This design was run with a modified .lib file in place of the original IHP SG13G2 PDK's. Gate delays, capacitances and power were changed (see the excerpt below), so these are not the results of the original IHP SG13G2. The PDK's .lef, .gds and wire RC files are unchanged.

==> src/rtl/hazard_ctrl_pkg.sv <==
// Shared types and helpers for the pipeline hazard controller.
// FSM encodings, the hardwired-zero register index and the operand-match helper.
package hazard_ctrl_pkg;

  typedef enum logic [1:0] {
    HZ_RUN   = 2'd0,
    HZ_WAIT  = 2'd1,
    HZ_ABORT = 2'd2
  } hz_state_t;

  localparam logic [2:0] REG_ZERO = 3'd0;

  // r0 never carries a real value, so a write to it can never be a hazard source.
  function automatic logic src_hit(input logic       uses,
                                   input logic [2:0] src,
                                   input logic [2:0] dst);
    return uses && (src == dst) && (dst != REG_ZERO);
  endfunction

endpackage

==> src/rtl/hazard_perf_cnt.sv <==
// Saturating event counter with synchronous clear; used only when
// HAZARD_PERF_CNT_EN is defined.
module hazard_perf_cnt #(
  parameter int W = 16
) (
  input  logic         clk,
  input  logic         rst_n,
  input  logic         inc,
  input  logic         clr,
  output logic [W-1:0] count
);

  localparam logic [W-1:0] ONE = {{(W-1){1'b0}}, 1'b1};

  // Count events, sticking at all-ones instead of wrapping.
  always_ff @(posedge clk or negedge rst_n) begin
    if (!rst_n) begin
      count <= '0;
    end else if (clr) begin
      count <= '0;
    end else if (inc && (count != '1)) begin
      count <= count + ONE;
    end else begin
      count <= count;
    end
  end

endmodule

==> src/rtl/hazard_ctrl.sv <==
// Stall / flush / freeze control for PC, IF/ID, ID/EX and EX/MEM.
// Optional performance counters are enabled by defining HAZARD_PERF_CNT_EN.
module hazard_ctrl
  import hazard_ctrl_pkg::*;
#(
  parameter int MEM_TIMEOUT = 15,
  parameter int CNT_W       = 16
) (
  input  logic       clk,
  input  logic       rst_n,
  input  logic [2:0] id_rs,
  input  logic [2:0] id_rt,
  input  logic       id_uses_rs,
  input  logic       id_uses_rt,
  input  logic       ex_mem_read,
  input  logic [2:0] ex_dst,
  input  logic       ex_branch_taken,
  input  logic       mem_req,
  input  logic       mem_ready,
  input  logic       err_clr,
  output logic       pc_write,
  output logic       if_id_write,
  output logic       if_id_flush,
  output logic       id_ex_flush,
  output logic       pipe_hold,
  output logic       mem_abort,
  output logic       mem_err
`ifdef HAZARD_PERF_CNT_EN
  ,
  output logic [CNT_W-1:0] cnt_load_stall,
  output logic [CNT_W-1:0] cnt_branch_flush,
  output logic [CNT_W-1:0] cnt_mem_wait
`endif
);

  localparam int TW = $clog2(MEM_TIMEOUT + 1);
  localparam logic [TW-1:0] T_ONE   = TW'(1);
  localparam logic [TW-1:0] T_LIMIT = TW'(MEM_TIMEOUT);

  hz_state_t     state_r, state_s;
  logic [TW-1:0] wait_cnt_r, wait_cnt_s;
  logic          err_set_s;
  logic          load_use_s;
  logic          freeze_s;

  assign load_use_s = ex_mem_read &&
                      (src_hit(id_uses_rs, id_rs, ex_dst) || src_hit(id_uses_rt, id_rt, ex_dst));
  assign freeze_s   = mem_req && !mem_ready && (state_r != HZ_ABORT);

  // FSM state and wait counter registers.
  always_ff @(posedge clk or negedge rst_n) begin
    if (!rst_n) begin
      state_r    <= HZ_RUN;
      wait_cnt_r <= '0;
    end else begin
      state_r    <= state_s;
      wait_cnt_r <= wait_cnt_s;
    end
  end

  // Next state: a ready in the timeout cycle wins over the abort.
  always_comb begin
    state_s    = state_r;
    wait_cnt_s = wait_cnt_r;
    err_set_s  = 1'b0;
    case (state_r)
      HZ_RUN: begin
        if (freeze_s) begin
          state_s    = HZ_WAIT;
          wait_cnt_s = T_ONE;
        end else begin
          state_s    = HZ_RUN;
          wait_cnt_s = '0;
        end
      end
      HZ_WAIT: begin
        // A withdrawn request also ends the wait; nothing is left to abort.
        if (mem_ready || !mem_req) begin
          state_s    = HZ_RUN;
          wait_cnt_s = '0;
        end else if (wait_cnt_r == T_LIMIT) begin
          state_s    = HZ_ABORT;
          wait_cnt_s = '0;
          err_set_s  = 1'b1;
        end else begin
          state_s    = HZ_WAIT;
          wait_cnt_s = wait_cnt_r + T_ONE;
        end
      end
      HZ_ABORT: begin
        state_s    = HZ_RUN;
        wait_cnt_s = '0;
      end
      default: begin
        state_s    = HZ_RUN;
        wait_cnt_s = '0;
      end
    endcase
  end

  // Sticky timeout flag; a set coinciding with err_clr wins.
  always_ff @(posedge clk or negedge rst_n) begin
    if (!rst_n) begin
      mem_err <= 1'b0;
    end else if (err_set_s) begin
      mem_err <= 1'b1;
    end else if (err_clr) begin
      mem_err <= 1'b0;
    end else begin
      mem_err <= mem_err;
    end
  end

  // Pipeline controls in priority order: freeze, branch squash, load-use bubble.
  always_comb begin
    pc_write    = 1'b1;
    if_id_write = 1'b1;
    if_id_flush = 1'b0;
    id_ex_flush = 1'b0;
    pipe_hold   = 1'b0;
    mem_abort   = 1'b0;
    if (!rst_n) begin
      mem_abort = 1'b0;
    end else begin
      mem_abort = (state_r == HZ_ABORT);
      if (freeze_s) begin
        pc_write    = 1'b0;
        if_id_write = 1'b0;
        pipe_hold   = 1'b1;
      end else if (ex_branch_taken) begin
        if_id_flush = 1'b1;
        id_ex_flush = 1'b1;
      end else if (load_use_s) begin
        pc_write    = 1'b0;
        if_id_write = 1'b0;
        id_ex_flush = 1'b1;
      end else begin
        pc_write = 1'b1;
      end
    end
  end

`ifdef HAZARD_PERF_CNT_EN
  hazard_perf_cnt #(.W(CNT_W)) u_cnt_load (
    .clk(clk), .rst_n(rst_n), .clr(err_clr),
    .inc(!freeze_s && !ex_branch_taken && load_use_s),
    .count(cnt_load_stall)
  );
  hazard_perf_cnt #(.W(CNT_W)) u_cnt_branch (
    .clk(clk), .rst_n(rst_n), .clr(err_clr),
    .inc(!freeze_s && ex_branch_taken),
    .count(cnt_branch_flush)
  );
  hazard_perf_cnt #(.W(CNT_W)) u_cnt_wait (
    .clk(clk), .rst_n(rst_n), .clr(err_clr),
    .inc(freeze_s),
    .count(cnt_mem_wait)
  );
`endif

endmodule

==> config.mk <==
export PLATFORM = ihp-sg13g2
export DESIGN_NAME = hazard_ctrl
export DESIGN_NICKNAME = d
export VERILOG_FILES = /design/src/rtl/hazard_ctrl_pkg.sv /design/src/rtl/hazard_perf_cnt.sv /design/src/rtl/hazard_ctrl.sv
export SDC_FILE = /design/constraint.sdc
export NUM_CORES = 1
export LEC_CHECK = 0
export BUFFER_PORTS_ARGS = -buffer_cell sg13g2_buf_2
export CORE_AREA = 25 25 88 91
export CTS_CLUSTER_DIAMETER = 80
export DETAILED_ROUTE_END_ITERATION = 10
export DIE_AREA = 0 0 113 116
export GPL_ROUTABILITY_DRIVEN = 0
export LIB_FILES = /design/modified/sg13g2_stdcell_typ_1p20V_25C.lib
export PLACE_DENSITY = 0.49
export SLEW_MARGIN = 10
export SYNTH_ARGS = -nofsm -noshare
export SYNTH_HDL_FRONTEND = slang
export SYNTH_SLANG_ARGS = --single-unit
export TNS_END_PERCENT = 50
==> constraint.sdc <==
create_clock -name clk -period 0.8 [get_ports clk]
set_clock_uncertainty 0.2 [all_clocks]
set_input_delay 0.12 -clock clk [delete_from_list [all_inputs] [get_ports clk]]
set_output_delay 0.12 -clock clk [all_outputs]
set_load 0.02 [all_outputs]
==> ihp-sg13g2_excerpts/config.mk <==
# Excerpt of ihp-sg13g2/config.mk
# The design's config.mk overrides what is set with ?=.
export DONT_USE_CELLS += \
sg13g2_lgcp_1 \
sg13g2_sighold \
sg13g2_slgcp_1 \
sg13g2_dfrbp_2
export IO_PLACER_V ?= Metal2
export IO_PLACER_H ?= Metal3
export CORE_MARGIN ?= 17.5
export PLACE_DENSITY ?= 0.65
export MIN_ROUTING_LAYER    ?= Metal2
export MAX_ROUTING_LAYER    ?= Metal5
==> ihp-sg13g2_excerpts/tech.lef <==
# Excerpt of ihp-sg13g2/lef/sg13g2_tech.lef
LAYER Metal2
  TYPE ROUTING ;
  DIRECTION VERTICAL ;
  PITCH 0.48 ;
  WIDTH 0.20 ;
END Metal2
LAYER Metal3
  TYPE ROUTING ;
  DIRECTION HORIZONTAL ;
  PITCH 0.42 ;
  WIDTH 0.20 ;
END Metal3
LAYER Metal4
  TYPE ROUTING ;
  DIRECTION VERTICAL ;
  PITCH 0.48 ;
  WIDTH 0.20 ;
END Metal4
LAYER Metal5
  TYPE ROUTING ;
  DIRECTION HORIZONTAL ;
  PITCH 0.42 ;
  WIDTH 0.20 ;
END Metal5
# Excerpt of ihp-sg13g2/lef/sg13g2_stdcell.lef
SITE CoreSite
  CLASS CORE ;
  SIZE 0.48 BY 3.78 ;
END CoreSite
==> ihp-sg13g2_excerpts/setRC.tcl <==
# Excerpt of ihp-sg13g2/setRC.tcl
# Resistance in kohm and capacitance in pF, per um of wire. Final timing uses extracted values instead.
set_layer_rc -layer Metal2 -resistance 2.53519E-03 -capacitance 1.69121E-04
set_layer_rc -layer Metal3 -resistance 1.54329E-03 -capacitance 1.82832E-04
set_layer_rc -layer Metal4 -resistance 6.31424E-04 -capacitance 1.66454E-04
set_layer_rc -layer Metal5 -resistance 6.84051E-04 -capacitance 8.57431E-05
set_wire_rc -signal -resistance 2.07259E-03 -capacitance 1.73072E-04
set_wire_rc -clock -resistance 2.48603E-03 -capacitance 1.44812E-04
==> ihp-sg13g2_excerpts/modified/cells.lib <==
/* modified .lib: these are not the original PDK's values */
/* An excerpt, not the whole library; the values are the modified ones that the flow read. It holds,
   for a selection of cell families, the type with the most total area after synthesis of the first
   run. It also covers part of the worst setup path after synthesis of the first run. Some of that
   path's arcs have their delay table, with only the index points near the path's slews and loads.
   Of an arc's conditions, only those that set its delay on the path are kept. Further tables are
   examples, with their first few index points only. Other cells, attributes and tables are omitted.
   */
/* /design/modified/sg13g2_stdcell_typ_1p20V_25C.lib (modified) */
library (sg13g2_stdcell_typ_1p20V_25C) {
  delay_model : table_lookup;
  capacitive_load_unit (1,pf);
  leakage_power_unit : "1pW";
  time_unit : "1ns";
  voltage_unit : "1V";
  nom_voltage : 1.2;
  power_lut_template (POWER_7x7ds1) {
    variable_1 : input_transition_time;
    variable_2 : total_output_net_capacitance;
  }
  lu_table_template (TIMING_DELAY_7x7ds1) {
    variable_1 : input_net_transition;
    variable_2 : total_output_net_capacitance;
  }
  power_lut_template (passive_POWER_7x1ds1) {
    variable_1 : input_transition_time;
  }
  cell (sg13g2_a21oi_1) {
    area : 9.072;
    cell_leakage_power : 217.506;
    pin (Y) {
      direction : "output";
      function : "!((A1*A2)+B1)";
      max_capacitance : 0.3;
      timing () {
        related_pin : "B1";
        timing_sense : negative_unate;
        timing_type : combinational;
        when : "(A1 * !A2)";
        cell_fall (TIMING_DELAY_7x7ds1) {
          index_1 ("0.174, 0.3294, 0.6408");
          index_2 ("0.001, 0.0234, 0.039");
          values ( \
            "0.0322726, 0.089911, 0.115586", \
            "0.0409269, 0.119918, 0.152804", \
            "0.0523727, 0.163913, 0.208783" \
          );
        }
      }
    }
    pin (A1) {
      direction : "input";
      capacitance : 0.00289336;
    }
    pin (A2) {
      direction : "input";
      capacitance : 0.00292751;
    }
    pin (B1) {
      direction : "input";
      capacitance : 0.00276316;
    }
  }
  cell (sg13g2_and2_1) {
    area : 9.072;
    cell_leakage_power : 191.278;
    pin (X) {
      direction : "output";
      function : "(A*B)";
      max_capacitance : 0.3;
      timing () {
        related_pin : "A";
        timing_sense : positive_unate;
        timing_type : combinational;
        cell_rise (TIMING_DELAY_7x7ds1) {
          index_1 ("0.0186, 0.0966");
          index_2 ("0.001, 0.0234");
          values ( \
            "0.0656345, 0.133731", \
            "0.0975023, 0.166563" \
          );
        }
      }
    }
    pin (A) {
      direction : "input";
      capacitance : 0.00272054;
    }
    pin (B) {
      direction : "input";
      capacitance : 0.00271365;
    }
  }
  cell (sg13g2_buf_1) {
    area : 7.2576;
    pin (X) {
      direction : "output";
      function : "A";
      max_capacitance : 0.3;
      timing () {
        related_pin : "A";
        timing_sense : positive_unate;
        timing_type : combinational;
        cell_fall (TIMING_DELAY_7x7ds1) {
          index_1 ("0.0186, 0.0966");
          index_2 ("0.001, 0.0234, 0.039");
          values ( \
            "0.0442666, 0.0906284, 0.11993", \
            "0.0718043, 0.119394, 0.148751" \
          );
        }
      }
    }
    pin (A) {
      direction : "input";
      capacitance : 0.00205968;
    }
  }
  cell (sg13g2_buf_4) {
    area : 14.5152;
    cell_leakage_power : 408.198;
    pin (X) {
      direction : "output";
      function : "A";
      max_capacitance : 1.2;
    }
    pin (A) {
      direction : "input";
      capacitance : 0.00336896;
    }
  }
  cell (sg13g2_dfrbpq_1) {
    area : 48.9888;
    cell_leakage_power : 908.718;
    pin (Q) {
      direction : "output";
      function : "IQ";
      max_capacitance : 0.3;
      timing () {
        related_pin : "CLK";
        timing_sense : non_unate;
        timing_type : rising_edge;
        cell_rise (TIMING_DELAY_7x7ds1) {
          index_1 ("0.0186, 0.0966");
          index_2 ("0.001, 0.0234, 0.039");
          values ( \
            "0.0828454, 0.117425, 0.140382", \
            "0.102758, 0.137642, 0.160661" \
          );
        }
      }
    }
    pin (CLK) {
      direction : "input";
      capacitance : 0.00224344;
      internal_power () {
        rise_power (passive_POWER_7x1ds1) {
          index_1 ("0.0186, 0.0966");
          values ( \
            "0.0125934, 0.012153" \
          );
        }
      }
    }
    pin (D) {
      direction : "input";
      capacitance : 0.00114989;
    }
    pin (RESET_B) {
      direction : "input";
      capacitance : 0.00412019;
    }
    ff (IQ,IQN) {
      clear : "RESET_B'";
      clocked_on : "CLK";
      next_state : "D";
    }
  }
  cell (sg13g2_inv_1) {
    area : 5.4432;
    cell_leakage_power : 73.7137;
    pin (Y) {
      direction : "output";
      function : "!(A)";
      max_capacitance : 0.3;
      timing () {
        related_pin : "A";
        timing_sense : negative_unate;
        timing_type : combinational;
        cell_rise (TIMING_DELAY_7x7ds1) {
          index_1 ("0.0186, 0.0966, 0.174");
          index_2 ("0.001, 0.0234");
          values ( \
            "0.013984, 0.0577299", \
            "0.0270867, 0.0866177", \
            "0.0336323, 0.1095" \
          );
        }
      }
    }
    pin (A) {
      direction : "input";
      capacitance : 0.00235131;
    }
  }
  cell (sg13g2_nand2b_1) {
    area : 9.072;
    pin (Y) {
      direction : "output";
      function : "!(!A_N*B)";
      max_capacitance : 0.3;
      timing () {
        related_pin : "A_N";
        timing_sense : positive_unate;
        timing_type : combinational;
        cell_fall (TIMING_DELAY_7x7ds1) {
          index_1 ("0.0186, 0.0966");
          index_2 ("0.001, 0.0234, 0.039");
          values ( \
            "0.0407227, 0.103146, 0.144797", \
            "0.0616578, 0.124467, 0.166218" \
          );
        }
      }
    }
    pin (A_N) {
      direction : "input";
      capacitance : 0.00183859;
    }
    pin (B) {
      direction : "input";
      capacitance : 0.0024808;
    }
  }
  cell (sg13g2_nand4_1) {
    area : 10.8864;
    cell_leakage_power : 101.645;
    pin (Y) {
      direction : "output";
      function : "!(A*B*C*D)";
      max_capacitance : 0.3;
    }
    pin (A) {
      direction : "input";
      capacitance : 0.00235424;
    }
    pin (B) {
      direction : "input";
      capacitance : 0.00246848;
    }
    pin (C) {
      direction : "input";
      capacitance : 0.00248384;
    }
    pin (D) {
      direction : "input";
      capacitance : 0.00245946;
    }
  }
  cell (sg13g2_nor2_1) {
    area : 7.2576;
    cell_leakage_power : 158.384;
    pin (Y) {
      direction : "output";
      function : "!(A+B)";
      max_capacitance : 0.3;
      internal_power () {
        related_pin : "B";
        rise_power (POWER_7x7ds1) {
          index_1 ("0.0186, 0.0966");
          index_2 ("0.001, 0.0234, 0.039");
          values ( \
            "0.00319907, 0.00379743, 0.00380102", \
            "0.00307961, 0.00343467, 0.00348554" \
          );
        }
      }
    }
    pin (A) {
      direction : "input";
      capacitance : 0.00261498;
    }
    pin (B) {
      direction : "input";
      capacitance : 0.00251039;
    }
  }
  cell (sg13g2_nor3_1) {
    area : 9.072;
    pin (Y) {
      direction : "output";
      function : "!(A+B+C)";
      max_capacitance : 0.3;
      timing () {
        related_pin : "B";
        timing_sense : negative_unate;
        timing_type : combinational;
        cell_rise (TIMING_DELAY_7x7ds1) {
          index_1 ("0.0186, 0.0966");
          index_2 ("0.001, 0.0234");
          values ( \
            "0.0627693, 0.237745", \
            "0.084905, 0.263027" \
          );
        }
      }
    }
    pin (A) {
      direction : "input";
      capacitance : 0.00258944;
    }
    pin (B) {
      direction : "input";
      capacitance : 0.00259914;
    }
    pin (C) {
      direction : "input";
      capacitance : 0.00249293;
    }
  }
  cell (sg13g2_o21ai_1) {
    area : 9.072;
    cell_leakage_power : 222.886;
    pin (Y) {
      direction : "output";
      function : "!((A1+A2)*B1)";
      max_capacitance : 0.3;
      timing () {
        related_pin : "A1";
        timing_sense : negative_unate;
        timing_type : combinational;
        cell_rise (TIMING_DELAY_7x7ds1) {
          index_1 ("0.0186, 0.0966, 0.174");
          index_2 ("0.001, 0.0234, 0.039");
          values ( \
            "0.0634994, 0.212446, 0.314435", \
            "0.0905809, 0.24323, 0.345488", \
            "0.10819, 0.269577, 0.372209" \
          );
        }
      }
    }
    pin (A1) {
      direction : "input";
      capacitance : 0.00350641;
    }
    pin (A2) {
      direction : "input";
      capacitance : 0.00347422;
    }
    pin (B1) {
      direction : "input";
      capacitance : 0.00333802;
    }
  }
  cell (sg13g2_or2_1) {
    area : 9.072;
    cell_leakage_power : 210.258;
    pin (X) {
      direction : "output";
      function : "(A+B)";
      max_capacitance : 0.3;
      timing () {
        related_pin : "A";
        timing_sense : positive_unate;
        timing_type : combinational;
        cell_rise (TIMING_DELAY_7x7ds1) {
          index_1 ("0.0186, 0.0966, 0.174");
          index_2 ("0.001, 0.0234, 0.039");
          values ( \
            "0.0377657, 0.0819685, 0.111069", \
            "0.0626654, 0.107219, 0.136354", \
            "0.078723, 0.123859, 0.152967" \
          );
        }
      }
    }
    pin (A) {
      direction : "input";
      capacitance : 0.00195031;
    }
    pin (B) {
      direction : "input";
      capacitance : 0.00181472;
    }
  }
  cell (sg13g2_xnor2_1) {
    area : 14.5152;
    cell_leakage_power : 356.424;
    pin (Y) {
      direction : "output";
      function : "!(A^B)";
      max_capacitance : 0.3;
      timing () {
        related_pin : "A";
        timing_sense : non_unate;
        timing_type : combinational;
        cell_rise (TIMING_DELAY_7x7ds1) {
          index_1 ("0.0186, 0.0966, 0.174");
          index_2 ("0.001, 0.0234, 0.039");
          values ( \
            "0.042429, 0.145404, 0.215551", \
            "0.0639115, 0.170495, 0.240926", \
            "0.0772568, 0.192166, 0.263206" \
          );
        }
      }
      internal_power () {
        related_pin : "B";
        rise_power (POWER_7x7ds1) {
          index_1 ("0.0186, 0.0966");
          index_2 ("0.001, 0.0234, 0.039");
          values ( \
            "0.0128865, 0.012833, 0.0125406", \
            "0.0123403, 0.0125957, 0.0125336" \
          );
        }
      }
    }
    pin (A) {
      direction : "input";
      capacitance : 0.0047223;
    }
    pin (B) {
      direction : "input";
      capacitance : 0.00427418;
    }
  }
}
# results with the modified .lib
; The excerpt's cells in the synthesized netlist of the first run
[synth_cell_usage]
columns = cell, count, total_area_um2
row1 = dfrbpq_1, 7, 342.9
row2 = xnor2_1, 7, 101.6
row3 = nor2_1, 6, 43.5
row4 = nand4_1, 3, 32.7
row5 = a21oi_1, 3, 27.2
row6 = nand2b_1, 3, 27.2
row7 = nor3_1, 3, 27.2
row8 = inv_1, 4, 21.8
row9 = o21ai_1, 2, 18.1
row10 = or2_1, 2, 18.1
row11 = buf_4, 1, 14.5
row12 = and2_1, 1, 9.1
row13 = buf_1, 1, 7.3
row14 = other types (5), 7, 74.4
row15 = total, 50, 765.7

; Slew, load and delay along the worst setup path after synthesis of the first run
; No wires, ideal clock.
[synth_path_start]
path_type = input to output
port_arrival_ns = 0.1200
[synth_path_arcs]
columns = cell, pins, edges, in_slew_ns, fanout, load_cap_pF, cell_delay_ns, out_arrival_ns
row1 = nand2b_1, A_N->Y, fall->fall, 0.0000, 3, 0.0078, 0.0546, 0.1746
row2 = nor3_1, B->Y, fall->rise, 0.0383, 2, 0.0228, 0.2397, 0.4143
row3 = a21oi_1, B1->Y, rise->fall, 0.2788, 2, 0.0220, 0.1058, 0.5200
row4 = buf_1, A->X, fall->fall, 0.0840, 1, 0.0200, 0.1075, 0.6276
[synth_path_end]
t_arrival_ns = 0.6276
required_time_ns = 0.4800
slack_ns = -0.1476

# results with the modified .lib
==> results.json, run 1 <==
{
  "synth_cell_type_count": 18,
  "first_global_vias": 496,
  "drv_fanout": 0,
  "rsz0062_at_grt": "true",
  "antenna_found_initial": 0,
  "cts-root-buf": "buf_2",
  "synth_top_cell_area_share_pct": 44.8,
  "grtUsageTotal_pct": 2.34,
  "drcViolationCount": 0,
  "die_area_um2": 13100,
  "finalCritPeriodShare_pct": 114,
  "first_iter_violations": 25,
  "p_int_mw": 0.747,
  "power.share.switching_pct": 14.5,
  "finalMaxSlewViolations": 0,
  "cpPeakStageDelay_ps": 120,
  "grt_pass1_wl_mm": 3.21,
  "grt_max_degree": 8,
  "cp_slowest_cell": "o21ai_1",
  "setup_slack_ps": -116,
  "dieWidth_um": 113,
  "comb_power_share_pct": 16.7,
  "outcome": "finished, violations left",
  "core_um2": 4010,
  "num_antenna_cells": 0,
  "seq_power_share_pct": 62.8,
  "crit_type": "reg -> out",
  "wire_per_inst_um": 23.3,
  "max_freq_mhz": 1090,
  "vias": 408,
  "numCtsBuffers": 3,
  "clock_path_buffers": 2,
  "viasPerCell": 4.58,
  "wl_mm": 2.07,
  "dp_hpwl_mm": 1.71,
  "syn_area_per_cell_um2": 15.3,
  "ir_worst_vdd_mv": 3.22,
  "tap_cells": 0,
  "clockPowerShare_pct": 20.6,
  "instances_no_fill": 89,
  "holdWs_ps": -13.1,
  "setup_viol": 6,
  "cp_max_fo": 2,
  "setup_tns_ps": -473,
  "p_switching_mw": 0.126,
  "tritoncts": "done",
  "ioPinCount": 25,
  "ys_ff_latch": 7,
  "worstSetupEndpointType": "output pin",
  "initial_utilization_pct": 19.1,
  "syn_nets": 68,
  "yosysWarnings": 1,
  "cellLeakagePower_nw": 272,
  "max_slew_margin_pct": 94.1,
  "port_buffers": 24,
  "fin_total_pwr_mw": 0.874,
  "fillCellCount": 292,
  "worstPathRequired_ps": 480,
  "synth_area_leaders": "dfrbpq_1 (45%), xnor2_1 (13%), nor2_1 (5.7%), nand4_1 (4.3%), xor2_1 (3.8%)",
  "final_util_pct": 29.3,
  "cts.sinks": 7,
  "tightest_slew_ps": 147,
  "htreeDepth": 1,
  "critPathArrivalTime_ps": 600,
  "syn_inst": 50,
  "num_rows": 17,
  "clock_latency_ps": 120,
  "cap_violations": 0,
  "crit_chain": "nor2b_2, o21ai_1, nor2_2, a21o_1, buf_8",
  "finalCriticalPeriod_ps": 916,
  "cp-start-kind": "flop",
  "antenna_left": 0,
  "pwr_density_cell_nw_per_um2": 743,
  "synth_seq_area_share_pct": 44.8,
  "final_nets": 108,
  "violations": "negative hold slack, negative setup slack",
  "drive_gt1_share_pct": 34.8,
  "grt-ovfl-total": 0,
  "cts.clk_slew.worst_paths_ps": 40,
  "drtPass1Iterations": 3,
  "dp_cells": 78,
  "syn-cell-area_um2": 766,
  "fp.dieH_um": 116,
  "hold_viol": 2,
  "hp-class": "reg -> reg",
  "synth_area_leader_cell": "dfrbpq_1",
  "areaGrowthSynthToFinish_pct": 53.6
}
==> Yosys cell counts, drive strengths merged <==
master / n
a21o: 1
a21oi: 3
and2: 1
buf: 2
dfrbpq: 7
inv: 4
nand2: 2
nand2b: 3
nand3: 1
nand4: 3
nor2: 6
nor2b: 1
nor3: 3
o21ai: 2
or2: 2
xnor2: 7
xor2: 2
==> worst paths after layout <==
path,start,to,slack [ps],depth (start not counted)
max,state_r[1]$_DFF_PN0_,id_ex_flush,-120,5
min,wait_cnt_r[3]$_DFF_PN0_,mem_err$_DFFE_PN0P_,-10,2
max reg2reg,wait_cnt_r[0]$_DFF_PN0_,wait_cnt_r[0]$_DFF_PN0_,70,2
min reg2reg,wait_cnt_r[3]$_DFF_PN0_,mem_err$_DFFE_PN0P_,-10,2
max in group asynchronous,rst_n,wait_cnt_r[2]$_DFF_PN0_,260,3
min in group asynchronous,rst_n,state_r[1]$_DFF_PN0_,120,3
==> cell families after synthesis <==
group           share of synthesized area, %
flops                                   44.8
buf+inv                                 5.69
xor+xnor                                17.1
simple gates                            24.9
compound gates                          7.58
==> routing by layer <==
| metal | wire, µm | share of wire (%) | global-route usage, % |
|---|---|---|---|
| Metal2 | 996 | 48 | 5.13 |
| Metal3 | 1070 | 52 | 4.28 |
| Metal4 | 0 | 0 | 0 |
| Metal5 | 0 | 0 | 0 |
==> power groups by stage <==
stage | Combinational (mW) | Clock [mW] | Sequential (mW)
final | 0.146 | 0.180 | 0.548
after floorplan | 0.0575 | 0 | 0.554
after detailed placement | 0.121 | 0 | 0.554
after global routing | 0.158 | 0.201 | 0.548
after CTS | 0.141 | 0.182 | 0.548
after global placement | 0.120 | 0 | 0.554
==> cells in the final DEF (no fill, tap or decap) <==
cell / count
nor3_1: 2
dlygate4sd2_1: 2
nor2_2: 1
a21o_1: 1
nand2b_1: 3
buf_2: 26
nor2b_2: 1
nand3_1: 1
xnor2_1: 7
xor2_1: 2
nor2_1: 5
and2_1: 1
o21ai_1: 2
nand2_1: 2
buf_1: 7
nand4_1: 3
buf_8: 2
dlygate4sd3_1: 3
dfrbpq_1: 7
or2_1: 2
inv_1: 5
a21oi_1: 3
nor3_2: 1
==> registers in the layout, indices dropped and copies added, names as in the netlist <==
signal and count:
wait_cnt_r 4, state_r 2, mem_err 1
==> final cells by class <==
type | instances | area [µm²] | share of cell area (%)
Clock buffer | 3 | 27.2 | 2.31
Inverter | 4 | 21.8 | 1.85
Sequential cell | 7 | 343 | 29.2
Multi-Input combinational cell | 37 | 394 | 33.5
Clock inverter | 1 | 5.44 | 0.463
Timing Repair Buffer | 37 | 385 | 32.7
==> worst max-delay path, delay by kind of cell, from the launching register on <==
family          cells  cell delay (ps)
buf+inv             1               60
compound gates      2              190
simple gates        2              130
flops               1               90
==> through the flow <==
stage               hold slack [ps]  cell area [µm²]  setup slack, ps
floorplan                     -63.0              777            -42.0
global route                   9.37             1180             -202
finish                        -13.1             1180             -116
global placement              -40.5             1020            -71.4
detailed placement            -37.2             1020            -86.8
CTS                           -3.25             1160             -128
==> timing repair <==
action | 4_1_cts | 5_1_grt
setup endpoints to repair | 6 | 11
hold endpoints to repair | 5 | 0
hold buffers | 6 | 0
resized for setup | 2 | 4
pin swaps | 3 | 4
setup buffers | 0 | 2
Power figures use the tool's default switching activity.
==> run 2, diff against run 1 <==
- RECOVER_POWER: default -> 50
# results with the modified .lib
==> run 2 against run 1 <==
Largest power group unchanged. Utilization about the same. Sequential cell count unchanged. Critical path depth unchanged. Cell count unchanged. Final area decreased by 0.15%. Clock power about the same. The flow still finishes with violations (negative hold slack, negative setup slack). Register-to-register slack about the same. Sequential share of layout area about the same.
==> results.json, run 2 (synthesis results as in run 1) <==
{
  "comb_power_share_pct": 16.6,
  "layout_commonest_cell": "buf_2",
  "port_buffers": 24,
  "placed_area_um2": 1020,
  "fp.dieH_um": 116,
  "viasPerCell": 4.60,
  "cp_max_fo": 2,
  "tritoncts": "done",
  "finalCriticalPeriod_ps": 920,
  "setup_slack_ps": -120,
  "cap_violations": 0,
  "max_slew_margin_pct": 94.1,
  "clockPowerShare_pct": 20.5,
  "p_int_mw": 0.747,
  "drtPass1Iterations": 3,
  "worstSetupEndpointType": "output pin",
  "hold_viol": 2,
  "cp_slowest_cell": "o21ai_1",
  "die_area_um2": 13100,
  "max_freq_mhz": 1090,
  "largest_reg_flops": 4,
  "cts-root-buf": "buf_2",
  "dp_slack_ps": -86.8,
  "hp-start": "wait_cnt_r[3]$_DFF_PN0_",
  "grt_pass1_wl_mm": 3.21,
  "crit_chain": "nor2b_2, o21ai_1, nor2_2, a21o_1, buf_8",
  "drv_fanout": 0,
  "ir_worst_vdd_mv": 3.22,
  "clock_path_buffers": 2,
  "violations": "negative hold slack, negative setup slack",
  "grt-ovfl-total": 0,
  "final_nets": 108,
  "grtUsageTotal_pct": 2.34,
  "tightest_slew_ps": 148,
  "p_switching_mw": 0.125,
  "cts.sinks": 7,
  "seq_power_share_pct": 62.9,
  "rsz0062_at_grt": "true",
  "cellLeakagePower_nw": 272,
  "setup_viol": 6,
  "setup_tns_ps": -481,
  "first_global_vias": 496,
  "grt_max_degree": 8,
  "dp_hpwl_mm": 1.71,
  "tap_cells": 0,
  "initial_utilization_pct": 19.1,
  "cp-start-kind": "flop",
  "wl_mm": 2.07,
  "antenna_left": 0,
  "reg2reg_from": "wait_cnt_r[0]$_DFF_PN0_",
  "final_util_pct": 29.3,
  "startpoint": "state_r[1]$_DFF_PN0_",
  "cpPeakStageDelay_ps": 120,
  "ioPinCount": 25,
  "design_area_um2": 1170,
  "holdWs_ps": -14.2,
  "wire_per_inst_um": 23.2,
  "cts.clk_slew.worst_paths_ps": 40,
  "hp-class": "reg -> reg",
  "top_register": "wait_cnt_r",
  "critPathArrivalTime_ps": 600,
  "drive_gt1_share_pct": 33.7,
  "wl_metal2_um": 992,
  "clock_latency_ps": 120,
  "wl_metal4_um": 0,
  "areaGrowthSynthToFinish_pct": 53.3,
  "finalCritPeriodShare_pct": 115,
  "num_rows": 17,
  "dieWidth_um": 113,
  "outcome": "finished, violations left",
  "core_um2": 4010,
  "finalMaxSlewViolations": 0,
  "wl_metal3_mm": 1.08,
  "numCtsBuffers": 3,
  "top_regs": "wait_cnt_r: 4 flops, state_r: 2 flops, mem_err: 1 flops",
  "first_iter_violations": 25,
  "worstPathRequired_ps": 480,
  "power.share.switching_pct": 14.4,
  "drcViolationCount": 0,
  "num_antenna_cells": 0,
  "antenna_found_initial": 0,
  "vias": 409,
  "pwr_density_cell_nw_per_um2": 743,
  "crit_type": "reg -> out",
  "htreeDepth": 1,
  "layout_common_cells": "buf_2 (25), buf_1 (8), xnor2_1 (7), dfrbpq_1 (7)"
}
run 2: cell count changes in the layout (fill, tap and decap cells not counted):
| cell | before | now |
|---|---|---|
| buf_2 | 26 | 25 |
| buf_1 | 7 | 8 |
run 2: routing by layer:
| layer | global-route usage [%] | vias up | share of wire [%] |
|---|---|---|---|
| Metal1 | - | 244 | - |
| Metal2 | 5.13 | 165 | 48 |
| Metal5 | 0 | - | 0 |
| Metal3 | 4.28 | 0 | 52 |
| Metal4 | 0 | 0 | 0 |
run 2: cell type report:
class | instances | area, µm²
multi-input combinational | 37 | 394
fill | 292 | 2840
timing repair buffer | 37 | 383
clock buffer | 3 | 27.2
inverter | 4 | 21.8
clock inverter | 1 | 5.44
sequential | 7 | 343
run 2: worst paths after layout:
| kind | endpoint | depth (start not counted) | slack, ps |
|---|---|---|---|
| max in group asynchronous | wait_cnt_r[2]$_DFF_PN0_ | 3 | 240 |
| setup / recovery | id_ex_flush | 5 | -120 |
| setup reg to reg | wait_cnt_r[0]$_DFF_PN0_ | 2 | 70 |
| hold reg to reg | mem_err$_DFFE_PN0P_ | 2 | -10 |
| min in group asynchronous | state_r[1]$_DFF_PN0_ | 3 | 140 |
| hold / removal | mem_err$_DFFE_PN0P_ | 2 | -10 |
run 2: timing repair:
action | 4_1_cts | 5_1_grt
endpoints found under the hold margin | 5 | 0
setup endpoints to repair | 6 | 11
resized for setup | 2 | 4
setup buffers | 0 | 2
pin swaps | 3 | 4
gates cloned | 0 | 0
hold buffers | 6 | 0
run 2: critical path, delay by kind of cell, from the launching register on:
| family | cells | cell delay [ps] |
|---|---|---|
| compound gates | 2 | 190 |
| simple gates | 2 | 130 |
| flops | 1 | 90 |
| buf+inv | 1 | 60 |
run 2: through the flow:
step | cells | hold WS [ps] | power, mW
after global placement | 78 | -40.5 | 0.674
after detailed placement | 78 | -37.2 | 0.675
final | 89 | -14.2 | 0.872
after floorplan | 50 | -63.0 | 0.612
after global routing | 89 | 9.37 | 0.906
after CTS | 88 | -3.25 | 0.871
run 2: power groups by stage:
stage                     combinational, mW  sequential [mW]  clock (mW)
after floorplan                      0.0575            0.554           0
after global placement                0.120            0.554           0
after detailed placement              0.121            0.554           0
after CTS                             0.141            0.548       0.182
after global routing                  0.157            0.548       0.201
final                                 0.145            0.548       0.179
==> run 3, diff against run 2 <==
- REMOVE_ABC_BUFFERS: default -> 1
# results with the modified .lib
==> run 3 against run 2 <==
The run still ends with negative hold slack, negative setup slack unresolved. Non-clock buffer count shrank 3. Die area is the same. Sequential share of layout area grew 1.0 points. Critical path depth is the same. Register-to-register slack is essentially flat. Critical endpoint unchanged. Largest cell class unchanged. Largest power group unchanged.
==> results.json, run 3 (synthesis results as in run 1) <==
{
  "outcome": "finished, violations left",
  "violations": "negative hold slack, negative setup slack",
  "num_rows": 17,
  "clock_latency_ps": 120,
  "layout_common_cells": "buf_2 (25), xnor2_1 (7), dfrbpq_1 (7)",
  "dp_cells": 76,
  "pwr_density_cell_nw_per_um2": 755,
  "critPathArrivalTime_ps": 570,
  "largest_reg_flops": 4,
  "num_antenna_cells": 0,
  "ioPinCount": 25,
  "grtUsageTotal_pct": 2.13,
  "tap_cells": 0,
  "top_register": "wait_cnt_r",
  "cp_max_fo": 2,
  "hold_viol": 2,
  "placed_area_um2": 991,
  "port_buffers": 24,
  "cp-endpoint": "id_ex_flush",
  "wire_per_inst_um": 22.9,
  "antenna_found_initial": 0,
  "layout_commonest_cell": "buf_2",
  "cellLeakagePower_nw": 280,
  "finalCriticalPeriod_ps": 891,
  "fp.dieH_um": 116,
  "instances_no_fill": 86,
  "hp-class": "reg -> reg",
  "drtPass1Iterations": 4,
  "setup_slack_ps": -90.9,
  "setup_viol": 6,
  "rr_endpoint": "state_r[0]$_DFF_PN0_",
  "tritoncts": "done",
  "finalCritPeriodShare_pct": 111,
  "tightest_slew_ps": 144,
  "startpoint": "state_r[1]$_DFF_PN0_",
  "numCtsBuffers": 3,
  "final_nets": 105,
  "first_global_vias": 476,
  "initial_utilization_pct": 19.1,
  "cts-root-buf": "buf_2",
  "dieWidth_um": 113,
  "first_iter_violations": 44,
  "antenna_left": 0,
  "drive_gt1_share_pct": 32.6,
  "die_area_um2": 13100,
  "drv_fanout": 0,
  "finalMaxSlewViolations": 0,
  "final_util_pct": 28.3,
  "vias": 426,
  "core_um2": 4010,
  "fin_total_pwr_mw": 0.856,
  "r2r_setup_slack_ps": 80,
  "cts.clk_slew.worst_paths_ps": 30,
  "design_area_um2": 1130,
  "clock_path_buffers": 2,
  "reg2reg_from": "state_r[0]$_DFF_PN0_",
  "areaGrowthSynthToFinish_pct": 48.1,
  "ir_worst_vdd_mv": 1.45,
  "cp-start-kind": "flop",
  "setup_tns_ps": -412,
  "holdWs_ps": -5.66,
  "grt_max_degree": 8,
  "htreeDepth": 1,
  "dp_hpwl_mm": 1.60,
  "top_regs": "wait_cnt_r: 4 flops, state_r: 2 flops, mem_err: 1 flops",
  "dp_slack_ps": -73.3,
  "fillCellCount": 281,
  "r2r_cells": 2,
  "grt-ovfl-total": 0,
  "max_slew_margin_pct": 94.3,
  "rsz0062_at_grt": "true",
  "viasPerCell": 4.95,
  "worstSetupEndpointType": "output pin",
  "max_freq_mhz": 1120,
  "worstPathRequired_ps": 480,
  "drcViolationCount": 0,
  "crit_type": "reg -> out",
  "grt_pass1_wl_mm": 2.92,
  "wl_mm": 1.97,
  "cts.sinks": 7,
  "cap_violations": 0
}
run 3: final cells by class:
type                       count  area (µm²)  area share [%]
clock buffer                   3        27.2            2.40
clock inverter                 1        5.44           0.480
multi-input combinational     37         390            34.4
timing repair buffer          34         347            30.6
sequential                     7         343            30.2
inverter                       4        21.8            1.92
run 3: what timing repair did:
item                                   CTS  global route
setup buffers                            0             1
setup endpoints to repair                6            11
hold buffers                             6             0
gates resized for setup                  3             1
endpoints found under the hold margin    6             0
pin swaps                                1             2
cloned                                   0             0
run 3: routing by layer:
metal	global-route usage (%)	wire, µm	vias to the layer above
Metal1	-	-	239
Metal2	3.73	736	181
Metal3	4.65	1200	6
Metal4	0	31	0
Metal5	0	0	-
run 3: power breakdown:
part	switching (mW)	internal [mW]
combinational	0.0450	0.0898
sequential	0.00306	0.546
clock	0.0684	0.103
run 3: how the worst min path moves through the flow:
| stage | from | slack [ps] | endpoint | depth (start not counted) |
|---|---|---|---|---|
| 6_report | wait_cnt_r[3]$_DFF_PN0_ | -6 | mem_err$_DFFE_PN0P_ | 2 |
| 5_1_grt | wait_cnt_r[3]$_DFF_PN0_ | 20 | wait_cnt_r[3]$_DFF_PN0_ | 2 |
| 4_1_cts | wait_cnt_r[2]$_DFF_PN0_ | -4 | state_r[1]$_DFF_PN0_ | 2 |
| 3_5_place_dp | state_r[0]$_DFF_PN0_ | -50 | wait_cnt_r[0]$_DFF_PN0_ | 1 |
| 3_3_place_gp | state_r[0]$_DFF_PN0_ | -50 | state_r[0]$_DFF_PN0_ | 1 |
| 2_1_floorplan | state_r[0]$_DFF_PN0_ | -60 | state_r[0]$_DFF_PN0_ | 1 |
run 3: worst max-delay path, stage by stage (launching register included):
cell,delay [ps]
dfrbpq_1,90
nor2b_2,70
o21ai_1,100
nor2_1,60
a21o_1,70
buf_8,60
